==> config.mk <==
export PLATFORM = ihp-sg13g2
export DESIGN_NAME = rr_burst_scheduler_flat
export DESIGN_NICKNAME = d
export VERILOG_FILES = /design/src/rtl/rr_burst_scheduler_if.sv /design/src/rtl/rr_burst_scheduler.sv /design/src/flat_wrapper.sv
export SDC_FILE = /design/constraint.sdc
export NUM_CORES = 1
export LEC_CHECK = 0
export BUFFER_PORTS_ARGS = -buffer_cell sg13g2_buf_2
export CORE_MARGIN = 20
export CORE_UTILIZATION = 37
export DETAILED_ROUTE_END_ITERATION = 12
export SLEW_MARGIN = 10
export SYNTH_ARGS = -nofsm -noshare
export SYNTH_HDL_FRONTEND = slang
export SYNTH_SLANG_ARGS = --single-unit
==> constraint.sdc <==
create_clock -name clk -period 1.82 [get_ports clk]
set_input_delay 0.364 -clock clk [delete_from_list [all_inputs] [get_ports clk]]
set_output_delay 0.364 -clock clk [all_outputs]
set_load 0.05 [all_outputs]
==> src/rtl/rr_burst_scheduler_if.sv <==
`default_nettype none
// +---------------------------------------------------------------------------+
// | rr_burst_scheduler_if: requester/resource bundle for rr_burst_scheduler   |
// | Rev 1.0                                                                   |
// +---------------------------------------------------------------------------+
interface rr_burst_scheduler_if #(
   parameter int NUM_PORTS = 4,
   parameter int WEIGHT_W  = 4
);
   localparam int IDW = (NUM_PORTS > 1) ? $clog2(NUM_PORTS) : 1;

   logic [NUM_PORTS-1:0]          req_i;
   logic [NUM_PORTS-1:0]          last_i;
   logic [NUM_PORTS*WEIGHT_W-1:0] weight_i;
   logic                          res_ready_i;
   logic [NUM_PORTS-1:0]          gnt_o;
   logic [IDW-1:0]                gnt_id_o;
   logic                          busy_o;

   modport slave (
      input  req_i, last_i, weight_i, res_ready_i,
      output gnt_o, gnt_id_o, busy_o
   );

   modport master (
      output req_i, last_i, weight_i, res_ready_i,
      input  gnt_o, gnt_id_o, busy_o
   );
endinterface
`default_nettype wire

==> src/rtl/rr_burst_scheduler.sv <==
`default_nettype none
// +---------------------------------------------------------------------------+
// | rr_burst_scheduler: weighted round-robin grant held across whole bursts   |
// | Rev 1.0                                                                   |
// +---------------------------------------------------------------------------+
module rr_burst_scheduler #(
   parameter int NUM_PORTS = 4,
   parameter int WEIGHT_W  = 4
) (
   input  logic                 clk,
   input  logic                 reset_n,
   rr_burst_scheduler_if.slave  bus
);
   localparam int                  IDW        = (NUM_PORTS > 1) ? $clog2(NUM_PORTS) : 1;
   localparam logic [WEIGHT_W-1:0] CREDIT_ONE = WEIGHT_W'(1);
   localparam logic [IDW-1:0]      LAST_PORT  = IDW'(NUM_PORTS - 1);

   typedef enum logic [0:0] {
      S_IDLE  = 1'b0,
      S_GRANT = 1'b1
   } state_t;

   state_t                 state_q, state_d;
   logic [IDW-1:0]         ptr_q, ptr_d;
   logic [IDW-1:0]         gnt_id_q, gnt_id_d;
   logic [NUM_PORTS-1:0]   gnt_q, gnt_d;
   logic [WEIGHT_W-1:0]    credit_q, credit_d;

   logic [WEIGHT_W-1:0]    weight_arr [NUM_PORTS];
   logic [WEIGHT_W-1:0]    sel_weight;
   logic [WEIGHT_W-1:0]    load_credit;

   logic [IDW-1:0]         rel_ptr;
   logic [IDW-1:0]         arb_base;
   logic [IDW-1:0]         arb_sel;
   logic [IDW-1:0]         arb_cand;
   logic [NUM_PORTS-1:0]   arb_onehot;
   logic                   arb_found;
   int                     arb_idx;

   logic                   beat;
   logic                   burst_end;
   logic                   abort;
   logic                   release_now;

   for (genvar k = 0; k < NUM_PORTS; k++) begin : g_weight
      assign weight_arr[k] = bus.weight_i[k*WEIGHT_W +: WEIGHT_W];
   end

   // Only the granted port's request/last matter while a grant is held.
   assign beat        = bus.req_i[gnt_id_q] & bus.res_ready_i;
   assign burst_end   = beat & bus.last_i[gnt_id_q];
   assign abort       = ~bus.req_i[gnt_id_q];
   assign release_now = abort | (burst_end & (credit_q == CREDIT_ONE));

   assign rel_ptr  = (gnt_id_q == LAST_PORT) ? '0 : gnt_id_q + 1'b1;
   assign arb_base = (state_q == S_GRANT) ? rel_ptr : ptr_q;

   // Rotating priority scan starting at arb_base; used both from IDLE and
   // on release so a new grant follows the old one with no bubble.
   always_comb begin
      arb_found  = 1'b0;
      arb_sel    = '0;
      arb_cand   = '0;
      arb_onehot = '0;
      arb_idx    = 0;
      for (int i = 0; i < NUM_PORTS; i++) begin
         arb_idx = int'(arb_base) + i;
         if (arb_idx >= NUM_PORTS) begin
            arb_idx = arb_idx - NUM_PORTS;
         end
         arb_cand = IDW'(arb_idx);
         if (!arb_found && bus.req_i[arb_cand]) begin
            arb_found = 1'b1;
            arb_sel   = arb_cand;
         end
      end
      if (arb_found) begin
         arb_onehot[arb_sel] = 1'b1;
      end
   end

   assign sel_weight  = weight_arr[arb_sel];
   assign load_credit = (sel_weight == '0) ? CREDIT_ONE : sel_weight;

   always_comb begin
      state_d  = state_q;
      ptr_d    = ptr_q;
      gnt_d    = gnt_q;
      gnt_id_d = gnt_id_q;
      credit_d = credit_q;
      case (state_q)
         S_IDLE: begin
            if (arb_found) begin
               state_d  = S_GRANT;
               gnt_d    = arb_onehot;
               gnt_id_d = arb_sel;
               credit_d = load_credit;
            end
         end
         S_GRANT: begin
            if (release_now) begin
               ptr_d = rel_ptr;
               if (arb_found) begin
                  gnt_d    = arb_onehot;
                  gnt_id_d = arb_sel;
                  credit_d = load_credit;
               end else begin
                  state_d  = S_IDLE;
                  gnt_d    = '0;
                  gnt_id_d = '0;
                  credit_d = '0;
               end
            end else if (burst_end) begin
               credit_d = credit_q - 1'b1;
            end
         end
         default: begin
            state_d  = S_IDLE;
            gnt_d    = '0;
            gnt_id_d = '0;
            credit_d = '0;
         end
      endcase
   end

   always_ff @(posedge clk or negedge reset_n) begin
      if (!reset_n) begin
         state_q  <= S_IDLE;
         ptr_q    <= '0;
         gnt_q    <= '0;
         gnt_id_q <= '0;
         credit_q <= '0;
      end else begin
         state_q  <= state_d;
         ptr_q    <= ptr_d;
         gnt_q    <= gnt_d;
         gnt_id_q <= gnt_id_d;
         credit_q <= credit_d;
      end
   end

   assign bus.gnt_o    = gnt_q;
   assign bus.gnt_id_o = gnt_id_q;
   assign bus.busy_o   = |gnt_q;

endmodule
`default_nettype wire

==> src/flat_wrapper.sv <==
// flat-port wrapper written by rule: the top's interface ports become plain ports
module rr_burst_scheduler_flat 
#(
   parameter int NUM_PORTS = 4,
   parameter int WEIGHT_W  = 4
)
  (clk, reset_n, bus_req_i, bus_last_i, bus_weight_i, bus_res_ready_i, bus_gnt_o, bus_gnt_id_o, bus_busy_o);
  rr_burst_scheduler_if #(.NUM_PORTS(NUM_PORTS), .WEIGHT_W(WEIGHT_W)) bus_i ();
  input  logic clk;
  input  logic reset_n;
  input wire logic [$bits(bus_i.req_i)-1:0] bus_req_i;
  input wire logic [$bits(bus_i.last_i)-1:0] bus_last_i;
  input wire logic [$bits(bus_i.weight_i)-1:0] bus_weight_i;
  input wire logic [$bits(bus_i.res_ready_i)-1:0] bus_res_ready_i;
  output wire logic [$bits(bus_i.gnt_o)-1:0] bus_gnt_o;
  output wire logic [$bits(bus_i.gnt_id_o)-1:0] bus_gnt_id_o;
  output wire logic [$bits(bus_i.busy_o)-1:0] bus_busy_o;
  assign bus_i.req_i = bus_req_i;
  assign bus_i.last_i = bus_last_i;
  assign bus_i.weight_i = bus_weight_i;
  assign bus_i.res_ready_i = bus_res_ready_i;
  assign bus_gnt_o = bus_i.gnt_o;
  assign bus_gnt_id_o = bus_i.gnt_id_o;
  assign bus_busy_o = bus_i.busy_o;
  rr_burst_scheduler #(.NUM_PORTS(NUM_PORTS), .WEIGHT_W(WEIGHT_W)) u_core (.clk(clk), .reset_n(reset_n), .bus(bus_i));
endmodule
# Word-level counts from Yosys, hierarchy flattened
# Cells that the tools add are included.
[word_totals] reg_bits=13 output_inout_bits=7
[op_classes] add_sub_neg=9 magnitude_cmp=12 eq_ne=5 muxes=48 bitwise_logic=7 n_reduce_logical=12
[op_table] cell="two-way mux 4 bit" count=10
[op_table] cell="two-way mux 2 bit" count=13
[op_table] cell="< comparator 2 x 3 -> 1 bit, second input constant" count=6
[op_table] cell="case mux 4 bit (2 select lines)" count=2
[op_table] cell="two-way mux 1 bit" count=13
[op_table] cell="binary-select mux 1 bit (select 2 bit)" count=6
[op_table] cell="greater-or-equal comparator 3 bit, second input constant" count=4
[op_table] cell="binary-select mux 4 bit (select 2 bit)" count=1
[op_table] cell="subtractor 2 x 1 -> 2 bit, second input constant" count=4
[op_table] cell="adder 2 x 2 -> 3 bit, second input constant" count=2
[op_table] cell="AND reduction 2 bit" count=3
[op_table] cell="== test 4 x 1 -> 1 bit, second input constant" count=1
[op_table] cell="logical AND 1 bit" count=4
[op_table] cell="zero test 4 bit" count=1
[op_table] cell="case mux 2 bit (2 select lines)" count=1
[op_table] cell="OR reduction 4 bit" count=1
[op_table] cell="subtractor 4 x 1 -> 4 bit, second input constant" count=1
[op_table] cell="adder 2 x 1 -> 3 bit, second input constant" count=1
[op_table] cell="bitwise AND 1 bit" count=3
[op_table] cell="greater-or-equal comparator 2 x 3 -> 1 bit, second input constant" count=1
[op_table] cell="zero test 1 bit" count=3
[op_table] cell="!= test 3 bit, second input constant" count=1
[op_table] cell="inverter 2 -> 3 bit" count=1
[op_table] cell="adder 2 x 1 -> 2 bit, second input constant" count=1
[op_table] cell="8 further kinds" count=9

# Depth between registers and ports, before layout
# Gate-level depths: netlist of the first run.
[logic_depth] word_depth=26 ltp_mapped=9 mapped_depth_nobuf=7

# Least setup slack after synthesis of the first run
# No wires, ideal clock.
[synth_timing] path_kind="register -> register" startpoint="register u_core.gnt_id_q[0] (netlist: u_core.bus.gnt_id_o[0])" endpoint="register u_core.credit_q[3]" setup_time_ns=0.117 t_arrival_ns=1.360 required_time_ns=1.703 setup_slack_ns=0.343 stages_incl_launch_ff=9 path_buffers=2 cell_sequence="dfrbpq_1 > buf_16 > mux4_1 > and2_1 > buf_2 > a22oi_1 > nand4_1 > o21ai_1 > a21o_1"
[synth_via] elab_chain_len=26 elab_cells_between_ends=63 cone_classes="8 x add/sub; 4 x order compare; 3 x eq/ne; 34 x mux; 6 x bitwise; 8 x reduce/logical"
[synth_lines] element="start: declaration" line="rr_burst_scheduler.sv:25" rtl="logic [IDW-1:0] gnt_id_q, gnt_id_d;"
[synth_lines] element="start signal: assignment" line="rr_burst_scheduler.sv:138" rtl="gnt_id_q <= gnt_id_d;"
[synth_lines] element="branches (longest 26 deep; another with adder 2 x 1 -> 3 bit)"
[synth_lines] element="end signal: assignment" line="rr_burst_scheduler.sv:139" rtl="credit_q <= credit_d;"
[synth_lines] element="end: declaration" line="rr_burst_scheduler.sv:27" rtl="logic [WEIGHT_W-1:0] credit_q, credit_d;"
# Parallel ways; which one is timed is not known. The select of a mux whose other input is x is not followed.
# A chain may end at the register's enable or synchronous reset.

# Worst setup path in the final report of the first run
[layout_timing] startpoint="register u_core.state_q" endpoint="register u_core.credit_q[0]"
[layout_via] elab_chain_len=24 elab_cells_between_ends=52 cone_classes="7 x add/sub; 4 x order compare; 2 x eq/ne; 29 x mux; 2 x bitwise; 8 x reduce/logical"
[layout_lines] element="start: declaration" line="rr_burst_scheduler.sv:23" rtl="state_t state_q, state_d;"
[layout_lines] element="start signal: assignment" line="rr_burst_scheduler.sv:135" rtl="state_q <= state_d;"
[layout_lines] element="branches (longest 24 deep; another with adder 2 x 1 -> 3 bit)"
# Parallel ways; which one is timed is not known. The select of a mux whose other input is x is not followed.

==> results.ini, run 1 <==
[run_status]
status = complete, no violations

[floorplanning]
fp.dieH_um = 111.1
num_rows = 18
core_sq_um = 4801
chipWidth_um = 111.1
start_util_pct = 38.93
taps = 0
die_area_sq_um = 12340
pin_count = 34

[clock_tree]
clk_pin_slew_ns = 0.05
cts_resized = 0
holdBufCountCts = 0
htreeDepth = 1
cts.sinks = 13
cts-root-buf = buf_4
cts.path.max_buffers = 2
cts_setup_buffers = 0
clk_latency_ns = 0.17
cts_tree = done
cts_buffers = 3

[sta]
post-route-period-util_pct = 82.40
fin_setup_tns_ns = 0
finClkSkew_ns = 0.004344
setup-violations-final = 0
layout_min_cycle_time_ns = 1.500
maxSlewViolCount = 0
slew_headroom_pct = 86.91
worstMarginPinSlew_ns = 0.3282
fmax_mhz = 666.8
rsz0062_at_grt = false
fin_ws_ns = 0.3203
fanout_violations = 0
hold_viol = 0

[critical_path]
worstRegToRegCells = 11
crit_type = reg2reg
reg2reg_from = u_core.state_q
cp-start-kind = register
critPathRequiredTime_ns = 1.87
timing.rr.end = u_core.credit_q[0]
critPathArrivalTime_ns = 1.55
path_max_fanout = 8
end_kind = register
r2r_setup_slack_ns = 0.32

[finish]
multiInputGateArea_sq_um = 1065
final_cell_mix = 33 x buf_2, 13 x dfrbpq_1, 12 x inv_1, 12 x nand2_1, 10 x o21ai_1
final_util_pct = 45.62
n_antenna_cell = 0
drive_above_1_share_pct = 25.47
layout_commonest_cell = buf_2
area_delta_synth_final_pct = 17.18
seq_area_sq_um = 636.9
final_nets = 189
fillerInstances = 292

[drt]
wl_metal3_mm = 1.641
drc = 0
wirelength_metal2_mm = 2.196
ant_nets = 0
dr.pass1.iters = 4
route.metal4.wl_um = 38
first_iter_violations = 71
viasPerCell = 6.075
wl_per_cell_um = 24.07
wl_mm = 3.876
dr_total_vias = 978

[pwr]
total_power_mw = 1.566
powerDensity_nw_per_um2 = 715.0
peakVddDrop_mv = 7.285
leakagePower_nw = 175.6

[logic_synthesis]
ys_seq_elements = 13
syn_nets = 146
synth_comb_area_leader = simple AND/OR/NAND/NOR gates
synthMuxAreaShare_pct = 16.02
yosysWarnings = 1
synth-simple-area-share_pct = 24.86
syn_area_sq_um = 1869
synth_compound_area_share_pct = 14.55
synth_seq_area_share_pct = 34.08
syn_inst = 119
synth_xor_area_share_pct = 1.554
synthFlopType = dfrbpq_1
syn_avg_cell_area_sq_um = 15.70
synth_cell_types = 30

[global_route]
antenna_found_initial = 0
grt_pass1_vias = 1014
grt_first_pass_wirelength_mm = 6.336
grt_start_max_net_pins = 9
grtUsageTotal_pct = 4.484
grt-ovfl-total = 0

[hold_path]
hold_path_class = reg2reg
hold_depth = 2
hold-path-endpoint = u_core.bus.gnt_o[3]
hp-start = u_core.bus.gnt_o[3]

[placement]
place_hpwl_mm = 3.261
pre_cts_slack_ns = 0.1814
gp_congestion = 0.5380
port-buffer-count = 33

[job]
max_cap_viol_count = 0

## kinds of logic after synthesis
kind of cell | Yosys count
multiplexers | 11
buffers and inverters | 16
flip-flops | 13
AND/OR/NAND/NOR | 51
AO/OA/AOI/OAI | 26
XOR/XNOR | 2
## report_power, final
part	switching [mW]	total, mW	internal [mW]
sequential	0.0830	0.644	0.561
combinational	0.422	0.802	0.380
clock	0.0576	0.120	0.0624
## cell type report
cell class,count,area share [%]
repair buffers,43,17.32
inverters,11,2.734
flip-flops and latches,13,29.08
multi-input cells,90,48.63
clock buffers,3,1.988
clock inverters,1,0.2486
## registers in the layout, summed over array words and instances, names as in the netlist
signal / cells
u_core.bus.gnt_o: 4
u_core.credit_q: 4
u_core.state_q: 1
u_core.ptr_q: 2
u_core.bus.gnt_id_o: 2
## critical path, cell delays in order (launching register included)
cell	delay (ns)
dfrbpq_1	0.20
buf_1	0.15
buf_1	0.12
nand3b_1	0.08
a21oi_1	0.07
nor2_1	0.07
nand3_1	0.12
buf_4	0.13
buf_1	0.11
mux2_1	0.15
a22oi_1	0.07
o21ai_1	0.09
## layer usage
metal   global-route usage (%)  vias to the layer above  share of wire [%]
Metal3                   7.097                       16                 42
Metal2                   11.40                      437                 57
Metal4                       0                        0               0.98
Metal5                       0                        -                  0
Metal1                       -                      525                  -
## worst max-delay path by stage
stage,slack (ns),from,end,cells past startpoint
final,0.32,u_core.state_q,u_core.credit_q[0],11
after global placement,0.21,bus_req_i[1],u_core.credit_q[1],9
after global routing,0.18,u_core.bus.gnt_id_o[1],u_core.credit_q[1],8
after floorplan,0.34,u_core.bus.gnt_id_o[0],u_core.credit_q[3],8
after detailed placement,0.18,bus_req_i[1],u_core.credit_q[3],8
after CTS,0.32,u_core.bus.gnt_id_o[1],u_core.credit_q[1],8
## cells in the mapped netlist (4+ instances only)
library cell / count / area [sq um]
a21oi_1: 4 / 36.29
a22oi_1: 6 / 65.09
nand2b_1: 4 / 36.29
nand3_1: 6 / 54.43
inv_1: 11 / 59.88
nand4_1: 4 / 43.55
nand2_1: 12 / 87.09
mux4_1: 5 / 190.5
dfrbpq_1: 13 / 636.9
mux2_1: 6 / 108.9
nor2_1: 6 / 43.55
o21ai_1: 10 / 90.72
a21o_1: 4 / 50.80
## through the flow
| stage | instance area (sq um) | instances | hold WS (ns) |
|---|---|---|---|
| after floorplan | 1869 | 119 | 0.3101 |
| after global placement | 2141 | 157 | 0.2948 |
| after detailed placement | 2141 | 157 | 0.2965 |
| after CTS | 2190 | 161 | 0.3091 |
| after global routing | 2190 | 161 | 0.3438 |
| final | 2190 | 161 | 0.3040 |
No activity file was read; power rests on OpenSTA's default activity.
==> run 2, diff against run 1 <==
- clock period: 1.82 -> 1.6 ns (I/O delays scaled with it)
==> run 2 against run 1 <==
- worst hold slack better by 0.0020 ns
- clock power is 20% higher
- flip-flop and latch count is the same
- core utilization is 0.34 points higher
- final area increased by 0.75%
- die area unchanged
- critical path type unchanged
- combinational power increased by 14%
- highest routed layer unchanged
- worst setup slack got worse by 0.18 ns
- global-route usage rose by 0.19 points
- first-iteration DRC count is 27% lower
==> results.ini, run 2 (synthesis gave the netlist of run 1 again) <==
[finish]
multiInputGateArea_sq_um = 1065
n_antenna_cell = 0
fillerInstances = 317
layout_commonest_cell = buf_2
seq_area_sq_um = 638.7
instances_no_fill = 163
final_nets = 191
final_cell_mix = 33 x buf_2, 12 x inv_1, 12 x nand2_1, 12 x dfrbpq_1, 11 x buf_1
final_util_pct = 45.96
area_delta_synth_final_pct = 18.06
stdcell_area_sq_um = 2206
drive_above_1_share_pct = 25.77

[placement]
port-buffer-count = 33
dp_cells = 159
gp_congestion = 0.5374
placed_cell_area_sq_um = 2156
pre_cts_slack_ns = 0.04272
place_hpwl_mm = 3.372

[floorplanning]
num_rows = 18
taps = 0
fp.dieH_um = 111.1
die_area_sq_um = 12340
core_sq_um = 4801
start_util_pct = 38.93
chipWidth_um = 111.1
pin_count = 34

[drt]
wl_metal3_mm = 1.761
wirelength_metal2_mm = 2.137
first_iter_violations = 52
dr.pass1.iters = 4
drc = 0
route.metal4.wl_um = 86
wl_per_cell_um = 24.45
dr_total_vias = 988
ant_nets = 0
viasPerCell = 6.061
wl_mm = 3.985

[run_status]
status = complete, no violations

[critical_path]
r2r_setup_slack_ns = 0.14
timing.rr.end = u_core.credit_q[1]
critPathArrivalTime_ns = 1.53
crit_cells = 8
crit_buf_inv = 2
end_kind = register
cp-start-kind = register
crit_type = reg2reg
path_max_fanout = 8
reg2reg_from = u_core.state_q
critPathRequiredTime_ns = 1.67
critPathTopFamily = simple AND/OR/NAND/NOR gates
crit_slowest_cell = mux4_1
worstRegToRegCells = 8
cp_cell_sequence = buf_1 -> and2_1 -> a22oi_1 -> nand4_1 -> nand2_2 -> mux4_1 -> a221oi_1 -> inv_1
max_stage_delay_ns = 0.27

[pwr]
peakVddDrop_mv = 8.845
total_power_mw = 1.810
leakagePower_nw = 169.5
powerDensity_nw_per_um2 = 820.3

[sta]
post-route-period-util_pct = 91.24
fmax_mhz = 685.0
slew_headroom_pct = 89.97
rsz0062_at_grt = false
fin_ws_ns = 0.1401
maxSlewViolCount = 0
hold_viol = 0
setup-violations-final = 0
fin_setup_tns_ns = 0
finClkSkew_ns = 0.001651
layout_min_cycle_time_ns = 1.460
worstMarginPinSlew_ns = 0.2515
fanout_violations = 0
whs_ns = 0.3060

[global_route]
grt_start_max_net_pins = 9
grtUsagemetal3_pct = 7.243
grt_first_pass_wirelength_mm = 6.580
grt_pass1_vias = 1062
grtUsageTotal_pct = 4.678
grt.busiest_layer = Metal2
grt-ovfl-total = 0
use_metal2_pct = 12.11
antenna_found_initial = 0
grtUsagemetal4_pct = 0

[hold_path]
hold-path-endpoint = u_core.bus.gnt_o[3]
hold_path_class = reg2reg
hold_depth = 2
hp-start = u_core.bus.gnt_o[3]

[clock_tree]
cts-root-buf = buf_4
cts_resized = 0
cts.sinks = 13
cts_buffers = 3
holdBufCountCts = 0
htreeDepth = 1
cts_tree = done
clk_latency_ns = 0.18
cts.path.max_buffers = 2
cts_setup_buffers = 0
clk_pin_slew_ns = 0.05

[job]
max_cap_viol_count = 0

[run 2: changes by cell type in the layout (fill, tap and decap cells not counted)]
cell	before	now
dfrbpq_1	13	12
buf_1	9	11
dfrbpq_2	0	1
[run 2: area by class of cell]
cell class / instances / share of cell area, %
multi-input combinational: 90 / 48.27
sequential: 13 / 28.95
timing repair buffer: 45 / 17.85
inverter: 11 / 2.714
clock buffer: 3 / 1.974
clock inverter: 1 / 0.2467
[run 2: worst max path at each step]
stage                           startpoint                 end
floorplan           u_core.bus.gnt_id_o[0]  u_core.credit_q[3]
global placement              bus_req_i[1]  u_core.credit_q[1]
detailed placement            bus_req_i[1]  u_core.credit_q[1]
CTS                 u_core.bus.gnt_id_o[0]  u_core.credit_q[3]
global route                u_core.state_q  u_core.credit_q[1]
finish                      u_core.state_q  u_core.credit_q[1]
[run 2: metal layers]
metal   up-vias  share of wire [%]
Metal5        -                  0
Metal3       13                 44
Metal4        0                2.2
Metal2      446                 54
Metal1      529                  -
[run 2: worst register-to-register path: stages (launching register included)]
cell,delay [ns]
dfrbpq_1,0.25
buf_1,0.15
and2_1,0.11
a22oi_1,0.10
nand4_1,0.14
nand2_2,0.14
mux4_1,0.27
a221oi_1,0.15
inv_1,0.04
[run 2: report_power, final]
part	internal, mW	switching [mW]
Clock	0.0712	0.0731
Combinational	0.442	0.471
Sequential	0.640	0.113
Total	1.15	0.657
